==> src/rtl/rng_roll_hold.sv <==
// Button-triggered dice roller: debounced press starts a roll that samples the
// upstream random byte on ROLL_TICKS slow ticks, then freezes it on 7-seg.
module rng_roll_hold #(
  parameter int TICK_DIV   = 5_000_000,
  parameter int ROLL_TICKS = 20,
  parameter int DB_CYCLES  = 500_000
) (
  input  logic       CLK,
  input  logic       EN,
  input  logic [7:0] rnd_in,
  input  logic       rnd_valid,
  input  logic       BTN,
  output logic [7:0] held,
  output logic       busy,
  output logic       done,
  output logic [6:0] HEX0,
  output logic [6:0] HEX1
);

  localparam int TICK_W = $clog2(TICK_DIV);
  localparam int ROLL_W = $clog2(ROLL_TICKS + 1);
  localparam int DB_W   = $clog2(DB_CYCLES + 1);

  localparam logic [1:0] S_IDLE = 2'd0;
  localparam logic [1:0] S_ROLL = 2'd1;
  localparam logic [1:0] S_HOLD = 2'd2;

  localparam logic [6:0] SEG_DASH = 7'b0111111;

  function automatic logic [6:0] hex_glyph(input logic [3:0] v);
    logic [6:0] g;
    case (v)
      4'h0:    g = 7'b1000000;
      4'h1:    g = 7'b1111001;
      4'h2:    g = 7'b0100100;
      4'h3:    g = 7'b0110000;
      4'h4:    g = 7'b0011001;
      4'h5:    g = 7'b0010010;
      4'h6:    g = 7'b0000010;
      4'h7:    g = 7'b1111000;
      4'h8:    g = 7'b0000000;
      4'h9:    g = 7'b0010000;
      4'hA:    g = 7'b0001000;
      4'hB:    g = 7'b0000011;
      4'hC:    g = 7'b1000110;
      4'hD:    g = 7'b0100001;
      4'hE:    g = 7'b0000110;
      default: g = 7'b0001110;
    endcase
    return g;
  endfunction

  logic              sync1_q, sync1_d;
  logic              sync2_q, sync2_d;
  logic              db_q, db_d;
  logic              db_prev_q, db_prev_d;
  logic [DB_W-1:0]   db_cnt_q, db_cnt_d;
  logic [7:0]        last_q, last_d;
  logic [1:0]        state_q, state_d;
  logic [TICK_W-1:0] tick_cnt_q, tick_cnt_d;
  logic [ROLL_W-1:0] roll_cnt_q, roll_cnt_d;
  logic [7:0]        held_q, held_d;
  logic              busy_q, busy_d;
  logic              done_q, done_d;
  logic [6:0]        hex0_q, hex0_d;
  logic [6:0]        hex1_q, hex1_d;

  logic press;
  logic tick;
  logic final_tick;

  assign press      = db_q & ~db_prev_q;
  assign tick       = (state_q == S_ROLL) && (tick_cnt_q == TICK_W'(TICK_DIV - 1));
  assign final_tick = tick && (roll_cnt_q == ROLL_W'(ROLL_TICKS - 1));

  // Synchroniser and debouncer: counter tracks consecutive cycles of disagreement.
  always_comb begin
    sync1_d   = BTN;
    sync2_d   = sync1_q;
    db_d      = db_q;
    db_cnt_d  = '0;
    db_prev_d = db_q;
    if (sync2_q != db_q) begin
      if (db_cnt_q == DB_W'(DB_CYCLES - 1)) begin
        db_d     = sync2_q;
        db_cnt_d = '0;
      end else begin
        db_cnt_d = db_cnt_q + 1'b1;
      end
    end
  end

  always_comb begin
    last_d     = rnd_valid ? rnd_in : last_q;
    state_d    = state_q;
    tick_cnt_d = '0;
    roll_cnt_d = roll_cnt_q;
    held_d     = held_q;
    done_d     = 1'b0;
    case (state_q)
      S_IDLE, S_HOLD: begin
        if (press) begin
          state_d    = S_ROLL;
          roll_cnt_d = '0;
        end
      end
      S_ROLL: begin
        if (tick) begin
          // Same-cycle strobe wins over the captured byte.
          held_d     = rnd_valid ? rnd_in : last_q;
          roll_cnt_d = roll_cnt_q + 1'b1;
          if (final_tick) begin
            state_d = S_HOLD;
            done_d  = 1'b1;
          end
        end else begin
          tick_cnt_d = tick_cnt_q + 1'b1;
        end
      end
      default: state_d = S_IDLE;
    endcase
    busy_d = (state_d == S_ROLL);
    hex0_d = (state_q == S_IDLE) ? SEG_DASH : hex_glyph(held_q[3:0]);
    hex1_d = (state_q == S_IDLE) ? SEG_DASH : hex_glyph(held_q[7:4]);
  end

  always_ff @(posedge CLK) begin
    if (!EN) begin
      sync1_q    <= 1'b0;
      sync2_q    <= 1'b0;
      db_q       <= 1'b0;
      db_prev_q  <= 1'b0;
      db_cnt_q   <= '0;
      last_q     <= '0;
      state_q    <= S_IDLE;
      tick_cnt_q <= '0;
      roll_cnt_q <= '0;
      held_q     <= '0;
      busy_q     <= 1'b0;
      done_q     <= 1'b0;
      hex0_q     <= SEG_DASH;
      hex1_q     <= SEG_DASH;
    end else begin
      sync1_q    <= sync1_d;
      sync2_q    <= sync2_d;
      db_q       <= db_d;
      db_prev_q  <= db_prev_d;
      db_cnt_q   <= db_cnt_d;
      last_q     <= last_d;
      state_q    <= state_d;
      tick_cnt_q <= tick_cnt_d;
      roll_cnt_q <= roll_cnt_d;
      held_q     <= held_d;
      busy_q     <= busy_d;
      done_q     <= done_d;
      hex0_q     <= hex0_d;
      hex1_q     <= hex1_d;
    end
  end

  assign held = held_q;
  assign busy = busy_q;
  assign done = done_q;
  assign HEX0 = hex0_q;
  assign HEX1 = hex1_q;

endmodule
==> config.mk <==
export PLATFORM = asap7
export DESIGN_NAME = rng_roll_hold
export DESIGN_NICKNAME = d
export VERILOG_FILES = /design/src/rtl/rng_roll_hold.sv
export SDC_FILE = /design/constraint.sdc
export NUM_CORES = 1
export LEC_CHECK = 0
export ABC_AREA = 1
export BUFFER_PORTS_ARGS = -buffer_cell BUFx2_ASAP7_75t_R
export CORE_AREA = 1.5 1.5 12.4 12.6
export CORNER = TC
export CTS_BUF_LIST = BUFx16f_ASAP7_75t_R
export DETAILED_ROUTE_END_ITERATION = 12
export DIE_AREA = 0 0 13.9 14.1
export GPL_ROUTABILITY_DRIVEN = 0
export PLACE_DENSITY_LB_ADDON = 0.3
export SLEW_MARGIN = 20
export SYNTH_ARGS = -nofsm -noshare
export SYNTH_HDL_FRONTEND = slang
export SYNTH_SLANG_ARGS = --single-unit
==> constraint.sdc <==
# times in ps, capacitances in fF
create_clock -name CLK -period 330 [get_ports CLK]
set_input_delay 33 -clock CLK [delete_from_list [all_inputs] [get_ports CLK]]
set_output_delay 33 -clock CLK [all_outputs]
set_load 5 [all_outputs]
==> asap7_excerpts/config.mk <==
# Excerpt of asap7/config.mk
# A value set with ?= is a default, which the design's own settings replace.
export DONT_USE_CELLS          = *x1p*_ASAP7* *xp*_ASAP7*
export DONT_USE_CELLS          += SDF* ICG*
export IO_PLACER_H             ?= M4
export IO_PLACER_V             ?= M5
export PLACE_DENSITY ?= 0.60
export MIN_ROUTING_LAYER       ?= M2
export MIN_CLK_ROUTING_LAYER   ?= M4
export MAX_ROUTING_LAYER       ?= M7
==> asap7_excerpts/tech.lef <==
# Excerpt of asap7/lef/asap7_tech_1x_201209.lef
LAYER M2
  TYPE ROUTING ;
  DIRECTION HORIZONTAL ;
  WIDTH 0.018 ;
  PITCH 0.045 0.036 ;
END M2
LAYER M3
  TYPE ROUTING ;
  DIRECTION VERTICAL ;
  PITCH 0.036 ;
  WIDTH 0.018 ;
END M3
LAYER M4
  TYPE ROUTING ;
  DIRECTION HORIZONTAL ;
  PITCH 0.048 ;
  WIDTH 0.024 ;
END M4
LAYER M5
  TYPE ROUTING ;
  DIRECTION VERTICAL ;
  PITCH 0.048 ;
  WIDTH 0.024 ;
END M5
LAYER M6
  TYPE ROUTING ;
  DIRECTION HORIZONTAL ;
  PITCH 0.064 ;
  WIDTH 0.032 ;
END M6
LAYER M7
  TYPE ROUTING ;
  DIRECTION VERTICAL ;
  PITCH 0.064 ;
  WIDTH 0.032 ;
  TYPE ROUTING ;
  DIRECTION VERTICAL ;
END M7
# Excerpt of asap7/lef/asap7sc7p5t_28_R_1x_220121a.lef
SITE asap7sc7p5t
  CLASS CORE ;
  SIZE 0.054 BY 0.270 ;
END asap7sc7p5t
==> asap7_excerpts/setRC.tcl <==
# Excerpt of asap7/setRC.tcl
# Resistance in kohm and capacitance in fF, per um of wire. Final timing uses extracted values instead.
set_layer_rc -layer M2 -resistance 4.62311E-02 -capacitance 1.84542E-01
set_layer_rc -layer M3 -resistance 3.63251E-02 -capacitance 1.53955E-01
set_layer_rc -layer M4 -resistance 2.03083E-02 -capacitance 1.89434E-01
set_layer_rc -layer M5 -resistance 1.93005E-02 -capacitance 1.71593E-01
set_layer_rc -layer M6 -resistance 1.18619E-02 -capacitance 1.76146E-01
set_layer_rc -layer M7 -resistance 1.25311E-02 -capacitance 1.47030E-01
set_wire_rc -signal -resistance 3.23151E-02 -capacitance 1.73323E-01
set_wire_rc -clock -resistance 5.13971E-02 -capacitance 1.44549E-01
==> asap7_excerpts/cells.lib <==
/* An excerpt, not the whole library; the values are those that the flow read. Cells: for some kinds
   of gate, the type with the most total area after synthesis (run 1). It also covers part of the
   worst setup path after synthesis (run 1). Delay tables are given for some arcs of that path.
   Further tables are examples, with their first few index points only. Units and nominal
   conditions, the same in each file, are given once. Other cells, attributes and tables are
   omitted. */
/* asap7/lib/NLDM/asap7sc7p5t_INVBUF_RVT_TT_nldm_220122.lib.gz */
library (asap7sc7p5t_INVBUF_RVT_TT_nldm_211120) {
  delay_model : table_lookup;
  capacitive_load_unit (1,ff);
  leakage_power_unit : "1pW";
  time_unit : "1ps";
  voltage_unit : "1V";
  nom_temperature : 25;
  nom_voltage : 0.7;
  operating_conditions (PVT_0P7V_25C) {
    process : 1;
    temperature : 25;
    voltage : 0.7;
  }
  cell (INVx1_ASAP7_75t_R) {
    area : 0.04374;
    leakage_power () {
      value : 51.1588;
    }
    pin (Y) {
      direction : output;
      function : "!A";
      max_capacitance : 46.08;
    }
    pin (A) {
      direction : input;
      capacitance : 0.619928;
    }
  }
}
/* asap7/lib/NLDM/asap7sc7p5t_SEQ_RVT_TT_nldm_220123.lib */
library (asap7sc7p5t_SEQ_RVT_TT_nldm_220123) {
  power_lut_template (passive_power_template_7x1) {
    variable_1 : input_transition_time;
  }
  cell (DFFHQNx1_ASAP7_75t_R) {
    area : 0.2916;
    leakage_power () {
      value : 229.737;
    }
    pin (QN) {
      direction : output;
      function : "IQN";
      max_capacitance : 46.08;
    }
    pin (CLK) {
      direction : input;
      capacitance : 0.474736;
      internal_power () {
        when : "(!D * !QN)";
        fall_power (passive_power_template_7x1) {
          index_1 ("5, 10");
          values ( \
            "0.573837, 0.570405" \
          );
        }
      }
    }
    pin (D) {
      direction : input;
      capacitance : 0.558822;
    }
    ff (IQN,IQNN) {
      clocked_on : "CLK";
      next_state : "!D";
    }
  }
}
/* asap7/lib/NLDM/asap7sc7p5t_SIMPLE_RVT_TT_nldm_211120.lib.gz */
library (asap7sc7p5t_SIMPLE_RVT_TT_nldm_211120) {
  lu_table_template (delay_template_7x7_x1) {
    variable_1 : input_net_transition;
    variable_2 : total_output_net_capacitance;
  }
  cell (AND3x1_ASAP7_75t_R) {
    area : 0.08748;
    leakage_power () {
      value : 100.76;
    }
    pin (Y) {
      direction : output;
      function : "(A * B * C)";
      max_capacitance : 46.08;
    }
    pin (A) {
      direction : input;
      capacitance : 0.589755;
    }
    pin (B) {
      direction : input;
      capacitance : 0.553015;
    }
    pin (C) {
      direction : input;
      capacitance : 0.55229;
    }
  }
  cell (AND3x4_ASAP7_75t_R) {
    area : 0.20412;
    pin (Y) {
      direction : output;
      function : "(A * B * C)";
      max_capacitance : 184.32;
      timing () {
        related_pin : "A";
        timing_sense : positive_unate;
        timing_type : combinational;
        cell_rise (delay_template_7x7_x1) {
          index_1 ("5, 10, 20, 40, 80, 160, 320");
          index_2 ("2.88, 5.76, 11.52, 23.04, 46.08, 92.16, 184.32");
          values ( \
            "25.2975, 29.5242, 36.5511, 48.9148, 72.2753, 118.288, 210.029", \
            "26.796, 30.8637, 37.8794, 50.2461, 73.6115, 119.628, 211.37", \
            "29.6881, 33.8923, 40.8977, 53.2733, 76.6402, 122.661, 214.406", \
            "35.2086, 39.3627, 46.4841, 58.8559, 82.2381, 128.264, 220.016", \
            "42.6614, 46.9488, 54.1001, 66.7676, 90.2456, 136.275, 228.028", \
            "52.6757, 57.114, 64.2674, 76.8338, 100.231, 146.895, 238.718", \
            "64.6936, 69.602, 77.1462, 89.8383, 113.294, 159.445, 251.302" \
          );
        }
      }
    }
    pin (A) {
      direction : input;
      capacitance : 0.994911;
    }
    pin (B) {
      direction : input;
      capacitance : 0.952843;
    }
    pin (C) {
      direction : input;
      capacitance : 0.984791;
    }
  }
  cell (NAND2x1_ASAP7_75t_R) {
    area : 0.08748;
    leakage_power () {
      value : 91.2355;
    }
    pin (Y) {
      direction : output;
      function : "(!A) + (!B)";
      max_capacitance : 46.08;
    }
    pin (A) {
      direction : input;
      capacitance : 0.990183;
    }
    pin (B) {
      direction : input;
      capacitance : 0.990331;
    }
  }
  cell (NOR2x1_ASAP7_75t_R) {
    area : 0.08748;
    leakage_power () {
      value : 82.0628;
    }
    pin (Y) {
      direction : output;
      function : "(!A * !B)";
      max_capacitance : 46.08;
    }
    pin (A) {
      direction : input;
      capacitance : 1.00136;
    }
    pin (B) {
      direction : input;
      capacitance : 1.01718;
    }
  }
  cell (NOR2x2_ASAP7_75t_R) {
    area : 0.1458;
    pin (Y) {
      direction : output;
      function : "(!A * !B)";
      max_capacitance : 92.16;
      timing () {
        related_pin : "A";
        timing_sense : negative_unate;
        timing_type : combinational;
        cell_fall (delay_template_7x7_x1) {
          index_1 ("5, 10, 20, 40, 80, 160, 320");
          index_2 ("1.44, 2.88, 5.76, 11.52, 23.04, 46.08, 92.16");
          values ( \
            "8.76278, 11.2455, 16.0231, 25.4734, 44.2764, 81.7924, 156.787", \
            "10.4477, 12.9059, 17.7242, 27.2258, 45.9804, 83.4659, 158.431", \
            "13.5865, 16.426, 21.2654, 30.7164, 49.3939, 86.9304, 161.945", \
            "18.053, 21.9103, 27.9938, 37.7915, 56.8479, 94.0475, 168.771", \
            "24.284, 29.2631, 37.7358, 50.7992, 71.1425, 108.77, 183.167", \
            "32.8852, 39.7277, 51.1371, 69.0059, 96.1744, 137.75, 212.391", \
            "44.9719, 53.9471, 69.1675, 93.7369, 130.099, 186.405, 269.296" \
          );
        }
      }
    }
    pin (A) {
      direction : input;
      capacitance : 1.93079;
    }
    pin (B) {
      direction : input;
      capacitance : 2.05083;
    }
  }
}
Use of the excerpt's cells after synthesis (run 1)
{ "synth_cell_usage": {"columns": ["cell", "n", "area_um2"], "rows": [
  ["DFFHQNx1", 84, 24.494],
  ["NAND2x1", 77, 6.736],
  ["NOR2x1", 70, 6.124],
  ["AND3x1", 47, 4.112],
  ["INVx1", 79, 3.455],
  ["AND3x4", 6, 1.225],
  ["NOR2x2", 1, 0.146],
  ["types not in the excerpt (20)", 166, 17.846],
  ["total", 530, 64.137]
]} }

Cell delays on the worst setup path before layout (run 1)
No wires, ideal clock.
{ "synth_path_start": {"path_type": "flip-flop to flip-flop", "launch_clk_at_ps": 0.0} }
{ "synth_path_arcs": {"columns": ["cell", "arc", "edges", "in_slew_ps", "load_cap_fF", "cell_delay_ps", "t_out_ps"], "rows": [
  ["DFFHQNx1", "CLK->QN", "rise->rise", 0.0, 3.93, 62.8, 62.8],
  ["NOR2x2", "A->Y", "rise->fall", 45.7, 4.22, 26.0, 88.8],
  ["NAND3x2", "A->Y", "fall->rise", 27.4, 3.79, 22.7, 111.4],
  ["INVx2", "A->Y", "rise->fall", 32.2, 2.39, 14.2, 125.6],
  ["NAND2x2", "A->Y", "fall->rise", 15.4, 2.27, 15.7, 141.3],
  ["INVx1", "A->Y", "rise->fall", 18.0, 1.50, 12.9, 154.2],
  ["AOI21x1", "A2->Y", "fall->rise", 14.3, 8.75, 44.0, 198.3],
  ["BUFx6f", "A->Y", "rise->rise", 81.0, 8.11, 36.0, 234.3],
  ["AND3x4", "A->Y", "rise->rise", 18.3, 0.56, 25.8, 260.1]
]} }
{ "synth_capture": {"arrival_time_ps": 260.1, "required_time_ps": 310.0, "setup_slack_ps": 49.9} }

==> results of run 1 <==
==> per-stage QoR <==
step / hold WS (ps) / power, mW
floorplan: 39.0 / 0.326
global placement: 49.4 / 0.329
detailed placement: 49.2 / 0.329
CTS: 4.65 / 0.708
global route: 3.56 / 0.718
finish: 5.90 / 0.705
==> critical path, cell delays in order (launching register included) <==
cell and delay [ps]:
DFFHQNx1 60, INVx1 20, NOR2x1 23, NAND2x1 18, NOR2x1 17, NAND2x2 14, INVx1 13, AOI21x1 18
BUFx3 42, AND3x4 35
==> per-layer routing <==
layer | GRT usage | share of wire | up-vias
M1 | - | - | 1729
M2 | 0.139 | 0.43 | 2130
M5 | 0.0232 | 0.029 | 0
M6 | 0 | 0 | 0
M3 | 0.126 | 0.48 | 121
M4 | 0.0229 | 0.061 | 29
M7 | 0 | 0 | -
==> sequential cells by signal (all words and copies together) (netlist names) <==
register    count
tick_cnt_q     23
db_cnt_q       19
held            8
last_q          8
HEX0            7
HEX1            7
roll_cnt_q      5
state_q         2
db_prev_d       1
db_prev_q       1
done            1
sync1_q         1
sync2_q         1
==> area by class of cell <==
cell class,instances,share of cell area
multi-input cells,345,0.479
flip-flops and latches,84,0.340
clock buffers,12,0.0534
inverters,81,0.0495
repair buffers,41,0.0426
well taps,80,0.0323
clock inverters,4,0.00384
==> report_power, final <==
group	switching [mW]	internal, mW	leakage (nW)	total [mW]
Combinational	0.00823	0.00593	41.7	0.0142
Clock	0.131	0.253	6.42	0.383
Sequential	0.000703	0.306	18.3	0.307
Total	0.140	0.565	66.5	0.705
==> worst min path at each step <==
stage | start | endpoint | slack (ps) | cells after the start
after CTS | BTN | sync1_q | 5 | 2
final | BTN | sync1_q | 6 | 2
after global placement | sync1_q | sync2_q | 49 | 1
after floorplan | BTN | sync1_q | 39 | 1
after detailed placement | sync1_q | sync2_q | 49 | 1
after global routing | BTN | sync1_q | 4 | 2
==> logic make-up (layout without fill, tap and decap cells) <==
logic type / Yosys count / count (layout) / share of synthesized area
compound gates: 73 / 73 / 0.120
flops: 84 / 84 / 0.382
buf+inv: 101 / 138 / 0.0796
simple gates: 261 / 261 / 0.391
xor+xnor: 11 / 11 / 0.0275
==> cell usage after synthesis <==
cell type,number
DFFHQNx1,84
OA21x2,21
NAND2x1,77
BUFx2,19
AND2x2,22
INVx1,79
INVx2,2
OR3x1,11
OR2x2,2
AND4x1,6
AND3x1,47
OAI21x1,12
NOR2x2,1
BUFx6f,1
OR4x1,2
AO21x1,18
NAND3x2,1
XNOR2x2,4
NAND3x1,4
AO221x1,1
XOR2x2,7
NOR2x1,70
NOR3x1,11
AND3x4,6
NAND2x2,1
OA211x2,3
AOI21x1,18
==> summary.txt, run 1 <==
Critical Path Start = state_q[1]
Die span in x = 13.9 um
Static leakage = 66.5 nW
Multi-input logic area = 34.5 um2
Period utilization = 0.847
Core Region = 117 um2
Worst r2r src = state_q[1]
Worst slew pin tran = 97.0 ps
Worst Hold Class = input port to flop
Status = finished clean
Crit. End Element = flop
DR pass1 iterations = 3
Max Fclk = 3580 MHz
Critical Path AT = 315 ps
Mapped Avg Cell Area = 0.121 um2
Crit-path max FO = 18
DR WL/cell = 1.50 um
Initial Utilization = 0.547
Post-Place Setup Slack = 48.6 ps
DR vias/cell = 6.20
Cell total after placement = 631
WL M4 = 59 um
Clk_skew = 3.47 ps
Hold bufs inserted after CTS = 0
DRC = 0
PostCTS Resize Cnt = 0
CTS tree = done
Top cell type's share of synthesized area = 0.382
Register area share after synthesis = 0.382
Synthesized area = 64.1 um2
Nets = 574
Setup violations, final = 0
Via count = 4,009
DP HPWL = 727 um
Ant diodes = 0
Setup TNS = 0 ps
Rel. slew slack = 0.697
Worst Setup Slack, final = 50.5 ps
Synth Register Bits = 84
Share of cells above drive strength 1 = 0.222
R2R Setup Slk = 50 ps
First-pass GRT wire length = 1.67 mm
Final Util = 0.615
Pin count of the biggest net entering global routing = 25
Required time worst endpoint = 365 ps
Number of H-tree levels = 3
Critical R2R Capture = tick_cnt_q[7]
Final non-filler cell area = 72.1 um2
Final Hold Viols = 0
Final ANT Viol Nets = 0
Final Max Slew Viols = 0
DP Area = 68.0 um2
Synthesis warning total = 1
M3 Wirelength = 462 um
Drt total wl = 968 um
Max-cap violations = 0
Most frequent cells in the layout = 84 x DFFHQNx1, 80 x INVx1, 77 x NAND2x1, 70 x NOR2x1, 47 x AND3x1
Routed M2 length = 417 um
Chip Height = 14.1 um
DR iter-0 viols = 49
Core Rows = 40
Overflow after GRT = 0
GR Util All Layers = 0.0636
CTS Buf Count = 9
CTS root buf = BUFx16f
Fin cells = 647
Post-synthesis cell type count = 27
Area grow syn2layout = 12.5%
Synth area leader = DFFHQNx1
Clock slew at reported path FFs = 12 ps
Worst VDD drop = 7610 uV
IO buf count = 35
Vias in the first global route = 3,894
Pwr dens = 9770 nW/um2
Clock latency on the worst-skew pair = 48 ps
CTS Sinks = 84
Largest cells by area after synthesis = DFFHQNx1 38%, NAND2x1 11%, NOR2x1 9.5%
Die ar. = 196 um2
Setup bufs post-CTS = 0
RSZ-0062 raised after global routing = false
Worst Setup EP = tick_cnt_q[7]
Reg2Reg Depth = 9
Kind of critical path = flop to flop
Synthesized net count = 542
Post-synthesis instance total = 530
CTS Buffer Depth = 2
Worst Setup Start Kind = flop
Final min period = 280 ps
Ports = 36
Commonest non-fill, non-tap cell in the layout = DFFHQNx1
Fill cells = 601
Reg area = 24.5 um2
Note: power is estimated with default switching activity, not from simulation.
==> inputs of run 2 (changes only) <==
- clock period: 330 -> 230 ps (I/O delays scaled with it)
==> run 2 against run 1 <==
  * Critical path type unchanged
  * Clock power up 17%
  * The run now ends with setup timing unresolved
  * Fmax up 14%
  * Cell count up 12%
  * Final area up 11%
  * Utilization up 6.5 points
  * First-iteration DRC count unchanged
==> summary.txt, run 2 (synthesis results as in run 1) <==
Final min period = 245 ps (was 280 ps)
Final Hold Viols = 0 (unchanged)
RSZ-0062 raised after global routing = true (was false)
Chip Height = 14.1 um (unchanged)
Status = finished, violations left (was finished clean)
Area grow syn2layout = 24.4% (was 12.5%)
Share of cells above drive strength 1 = 0.346 (was 0.222)
Final non-filler cell area = 79.8 um2 (was 72.1 um2)
Crit-path max FO = 8 (was 18)
CTS root buf = BUFx16f (unchanged)
Commonest non-fill, non-tap cell in the layout = DFFHQNx1 (unchanged)
Cell total after placement = 698 (was 631)
Core Region = 117 um2 (unchanged)
Worst slew pin tran = 99.2 ps (was 97.0 ps)
Rel. slew slack = 0.690 (was 0.697)
Crit path top cell by count = INVx2
Tot Pwr = 0.912 mW (was 0.705 mW)
Final Max Slew Viols = 0 (unchanged)
Worst Hold Class = input port to flop (unchanged)
Period utilization = 1.07 (was 0.847)
Clk pwr share = 0.492 (was 0.544)
IO buf count = 35 (unchanged)
Die span in x = 13.9 um (unchanged)
Worst Setup Start Kind = flop (unchanged)
DP HPWL = 827 um (was 727 um)
DR pass1 iterations = 2 (was 3)
Switching part of the total = 0.206 (was 0.198)
Setup violations, final = 32 (was 0)
Worst VDD drop = 9710 uV (was 7610 uV)
Worst-path cell chain = NOR2x1, NAND3x2, INVx2, NAND2x2, INVx2, AOI21x1, BUFx6f, AND3x4 (was INVx1, NOR2x1, NAND2x1, NOR2x1, NAND2x2, INVx1, AOI21x1, BUFx3, AND3x4)
Pwr dens = 11,400 nW/um2 (was 9770 nW/um2)
Combinational power share = 0.024 (was 0.020)
CTS Sinks = 84 (unchanged)
Pin count of the biggest net entering global routing = 25 (unchanged)
Initial Utilization = 0.547 (unchanged)
Clock slew at reported path FFs = 11 ps (was 12 ps)
CTS Buffer Depth = 2 (unchanged)
Drt total wl = 1.05 mm (was 968 um)
DP Area = 74.8 um2 (was 68.0 um2)
Vias in the first global route = 4,265 (was 3,894)
Core Rows = 40 (unchanged)
Final Util = 0.680 (was 0.615)
Ports = 36 (unchanged)
Required time worst endpoint = 265 ps (was 365 ps)
Ant diodes = 0 (unchanged)
Max Fclk = 4080 MHz (was 3580 MHz)
GR Util All Layers = 0.0689 (was 0.0636)
Via count = 4,414 (was 4,009)
DR vias/cell = 6.10 (was 6.20)
Clk_skew = 3.63 ps (was 3.47 ps)
Internal power = 0.724 mW (was 0.565 mW)
Flop pwr share = 0.484 (was 0.436)
DR iter-0 viols = 49 (unchanged)
CTS tree = done (unchanged)
DRC = 0 (unchanged)
Psw = 0.187 mW (was 0.140 mW)
Critical Path Max Stage Delay = 57 ps (was 60 ps)
Max-cap violations = 0 (unchanged)
Overflow after GRT = 0 (unchanged)
Kind of critical path = flop to flop (unchanged)
Fin cells = 724 (was 647)
Worst Setup Slack, final = -15.1 ps (was 50.5 ps)
Most frequent cells in the layout = 84 x DFFHQNx1, 74 x INVx1, 71 x NAND2x1, 70 x BUFx3, 65 x NOR2x1 (was 84 x DFFHQNx1, 80 x INVx1, 77 x NAND2x1, 70 x NOR2x1, 47 x AND3x1)
Fill cells = 614 (was 601)
Static leakage = 84.2 nW (was 66.5 nW)
Clock latency on the worst-skew pair = 48 ps (about the same)
Final ANT Viol Nets = 0 (unchanged)
Failing checks = setup timing
CTS Buf Count = 9 (unchanged)
Nets = 651 (was 574)
Top flop regs = tick_cnt_q: 23 flops, db_cnt_q: 19 flops (unchanged)
Number of H-tree levels = 3 (unchanged)
Min Hold Slack = 13.4 ps (was 5.90 ps)
Crit. End Element = flop (unchanged)
Die ar. = 196 um2 (unchanged)
Critical-path top delay cell = DFFHQNx1 (unchanged)
Top reg by flops = tick_cnt_q (unchanged)
Max FFs per register = 23 (unchanged)
DR WL/cell = 1.45 um (was 1.50 um)
First-pass GRT wire length = 1.80 mm (was 1.67 mm)
Critical Path AT = 281 ps (was 315 ps)
==> run 2: final cells by class <==
type,count,area (um2),share of cell area
repair buffers,118,10.5,0.132
clock inverters,7,0.408,0.00512
multi-input cells,345,35.5,0.445
inverters,81,3.69,0.0462
well taps,80,2.33,0.0292
flip-flops and latches,84,24.5,0.307
clock buffers,9,2.89,0.0362
==> run 2: repair_timing <==
action | 4_1_cts | 5_1_grt
cloned | 0 | 1
pin swaps | 13 | 20
endpoints found under the setup margin | 44 | 55
setup buffers | 3 | 5
hold endpoints to repair | 1 | 0
hold buffers | 1 | 0
gates resized for setup | 10 | 12
==> run 2: power groups by stage <==
stage	Clock [mW]	Combinational, mW	Sequential [mW]
after global placement	0	0.0212	0.451
after floorplan	0	0.0162	0.451
after detailed placement	0	0.0213	0.451
after global routing	0.469	0.0230	0.441
final	0.449	0.0219	0.441
after CTS	0.454	0.0217	0.441
==> run 2: per-layer routing <==
layer | GRT usage | part of all wire | wire length (um)
M2 | 0.145 | 0.41 | 426
M3 | 0.145 | 0.51 | 532
M4 | 0.0170 | 0.056 | 59
M5 | 0.0284 | 0.029 | 30
M6 | 0 | 0 | 0
M7 | 0 | 0 | 0
==> run 2: worst max-delay path, delay by kind of cell, from the launching register on <==
family	cells	cell delay, ps
AOI/OAI and AO/OA	1	26
buffers and inverters	3	54
DFF	1	57
and+or+nand+nor	4	93
==> run 2: metrics by stage <==
stage / setup WS, ps / setup TNS [ps]
finish: -15.1 / -275
global route: -22.9 / -676
CTS: -14.5 / -275
detailed placement: -16.8 / -441
global placement: -12.3 / -261
floorplan: -46.0 / -1155
==> run 2: path summary, 6_finish.rpt <==
kind                      start             end  slack, ps  cells past startpoint
setup / recovery  tick_cnt_q[4]  tick_cnt_q[10]        -15                      8
hold / removal              BTN         sync1_q         13                      3
setup reg to reg  tick_cnt_q[4]  tick_cnt_q[10]        -15                      8
hold reg to reg         sync1_q         sync2_q         50                      1
==> inputs of run 3 (changes only) <==
- PLACE_DENSITY: default -> 0.83
- PLACE_DENSITY_LB_ADDON: 0.3 -> default
==> run 3 against run 2 <==
  * Worst setup slack got worse by 3.2 ps
  * The run still ends with setup timing unresolved
  * Non-clock buffer count increased by 15
  * Cell count increased by 1.9%
  * Hold slack got worse by 0.99 ps
  * Final area increased by 1.3%
==> summary.txt, run 3 (synthesis results as in run 1) <==
Status = finished, violations left (unchanged)
Failing checks = setup timing (unchanged)
Max-cap violations = 0 (unchanged)
IO buf count = 35 (unchanged)
Drt total wl = 1.09 mm (was 1.05 mm)
DR vias/cell = 6.04 (was 6.10)
RSZ-0062 raised after global routing = true (unchanged)
Static leakage = 87.2 nW (was 84.2 nW)
Number of H-tree levels = 3 (unchanged)
Worst Path Buf+Inv = 3 (unchanged)
Most frequent cells in the layout = 88 x BUFx3, 84 x DFFHQNx1, 76 x INVx1, 74 x NAND2x1, 67 x NOR2x1 (was 84 x DFFHQNx1, 74 x INVx1, 71 x NAND2x1, 70 x BUFx3, 65 x NOR2x1)
Pin count of the biggest net entering global routing = 25 (unchanged)
DR WL/cell = 1.47 um (was 1.45 um)
Critical-path top delay cell = DFFHQNx1 (unchanged)
Clock latency on the worst-skew pair = 48 ps (about the same)
Top routing layer in use = M5 (unchanged)
Final Hold Viols = 0 (unchanged)
M3 Wirelength = 575 um (was 532 um)
Worst VDD drop = 10,200 uV (was 9710 uV)
Required time worst endpoint = 265 ps (about the same)
CTS Sinks = 84 (unchanged)
CTS Buf Count = 9 (unchanged)
Max FFs per register = 23 (unchanged)
Final min period = 248 ps (was 245 ps)
Top flop regs = tick_cnt_q: 23 flops, db_cnt_q: 19 flops (unchanged)
Worst-path cell chain = NOR2x2, NAND3x2, INVx2, NAND2x2, INVx2, AOI21x1, BUFx3, AND3x4 (was NOR2x1, NAND3x2, INVx2, NAND2x2, INVx2, AOI21x1, BUFx6f, AND3x4)
Clock slew at reported path FFs = 11 ps (about the same)
Nets = 666 (was 651)
First-pass GRT wire length = 1.82 mm (was 1.80 mm)
Final Max Slew Viols = 0 (unchanged)
Setup TNS = -420 ps (was -275 ps)
Critical Path AT = 283 ps (was 281 ps)
Worst Setup Start Kind = flop (unchanged)
Worst Hold Class = input port to flop (unchanged)
Clk_skew = 3.43 ps (was 3.63 ps)
Area grow syn2layout = 26.0% (was 24.4%)
Critical Path Max Stage Delay = 61 ps (was 57 ps)
Share of cells above drive strength 1 = 0.350 (was 0.346)
Overflow after GRT = 0 (unchanged)
Tot Pwr = 0.906 mW (was 0.912 mW)
Crit path top cell by count = INVx2 (unchanged)
CTS Buffer Depth = 2 (unchanged)
Worst slew pin tran = 101 ps (was 99.2 ps)
Ports = 36 (unchanged)
CTS tree = done (unchanged)
Worst Setup Slack, final = -18.3 ps (was -15.1 ps)
DR iter-0 viols = 77 (was 49)
Period utilization = 1.08 (was 1.07)
DRC = 0 (unchanged)
Fin cells = 738 (was 724)
Core Region = 117 um2 (unchanged)
Die span in x = 13.9 um (unchanged)
Worst path top cell family by delay = simple AND/OR/NAND/NOR gates (unchanged)
Initial Utilization = 0.547 (unchanged)
Final ANT Viol Nets = 0 (unchanged)
Routed M2 length = 413 um (was 426 um)
Crit. End Element = flop (unchanged)
Core Rows = 40 (unchanged)
GR Util All Layers = 0.0696 (was 0.0689)
Rel. slew slack = 0.685 (was 0.690)
Vias in the first global route = 4,384 (was 4,265)
Pwr dens = 11,200 nW/um2 (was 11,400 nW/um2)
DR pass1 iterations = 3 (was 2)
Top reg by flops = tick_cnt_q (unchanged)
Kind of critical path = flop to flop (unchanged)
CTS root buf = BUFx16f (unchanged)
Die ar. = 196 um2 (unchanged)
WL M4 = 59 um (unchanged)
Commonest non-fill, non-tap cell in the layout = BUFx3 (was DFFHQNx1)
Max Fclk = 4030 MHz (was 4080 MHz)
Fill cells = 560 (was 614)
Crit-path max FO = 4 (was 8)
Ant diodes = 0 (unchanged)
Setup violations, final = 36 (was 32)
Chip Height = 14.1 um (unchanged)
DP HPWL = 816 um (was 827 um)
Cell total after placement = 704 (was 698)
Post-Place Setup Slack = -22.3 ps (was -16.8 ps)
Via count = 4,458 (was 4,414)
Min Hold Slack = 12.4 ps (was 13.4 ps)
[run 3: cell count changes in the layout (fill, tap and decap cells not counted), sizes merged]
cell | before | now
BUF | 127 | 142
INV | 88 | 87
[run 3: where the power goes]
part	switching [mW]	leakage (nW)	internal, mW
Clock	0.170	4.86	0.273
Combinational	0.0122	64.0	0.00952
Sequential	0.00107	18.3	0.440
Total	0.183	87.2	0.723
[run 3: through the flow]
step | util | instance area [um2]
final | 0.690 | 80.8
after global routing | 0.690 | 80.8
after CTS | 0.680 | 79.8
after detailed placement | 0.641 | 75.2
after global placement | 0.641 | 75.2
after floorplan | - | 64.6
[run 3: per-layer routing]
metal,up-vias,GRT usage
M1,1910,-
M2,2359,0.142
M3,160,0.150
M4,29,0.0150
M5,0,0.0298
M6,0,0
M7,-,0
[run 3: worst register-to-register path: cells and delay by family (launching register included)]
kind	cells	stage delay, ps
simple gates	4	85
flops	1	61
buf+inv	3	59
compound gates	1	29
[run 3: final cells by class]
class	count	area, um2	share of cell area
flip-flops and latches	84	24.5	0.303
repair buffers	133	11.8	0.145
clock buffers	9	2.89	0.0357
multi-input cells	345	35.4	0.438
clock inverters	6	0.321	0.00397
well taps	80	2.33	0.0289
inverters	81	3.65	0.0451
[run 3: path summary, 6_finish.rpt]
| kind | slack (ps) | to | from | cells past startpoint |
|---|---|---|---|---|
| worst min register to register | 50 | sync2_q | sync1_q | 1 |
| worst max-delay path | -18 | tick_cnt_q[13] | tick_cnt_q[1] | 8 |
| worst max register to register | -18 | tick_cnt_q[13] | tick_cnt_q[1] | 8 |
| worst min-delay path | 12 | sync1_q | EN | 2 |
[run 3: what timing repair did]
item,CTS,global route
endpoints found under the hold margin,1,0
gates cloned,0,1
pin swaps,17,36
gates resized for setup,3,14
setup buffers,13,4
setup endpoints to repair,54,54
hold buffers,1,0
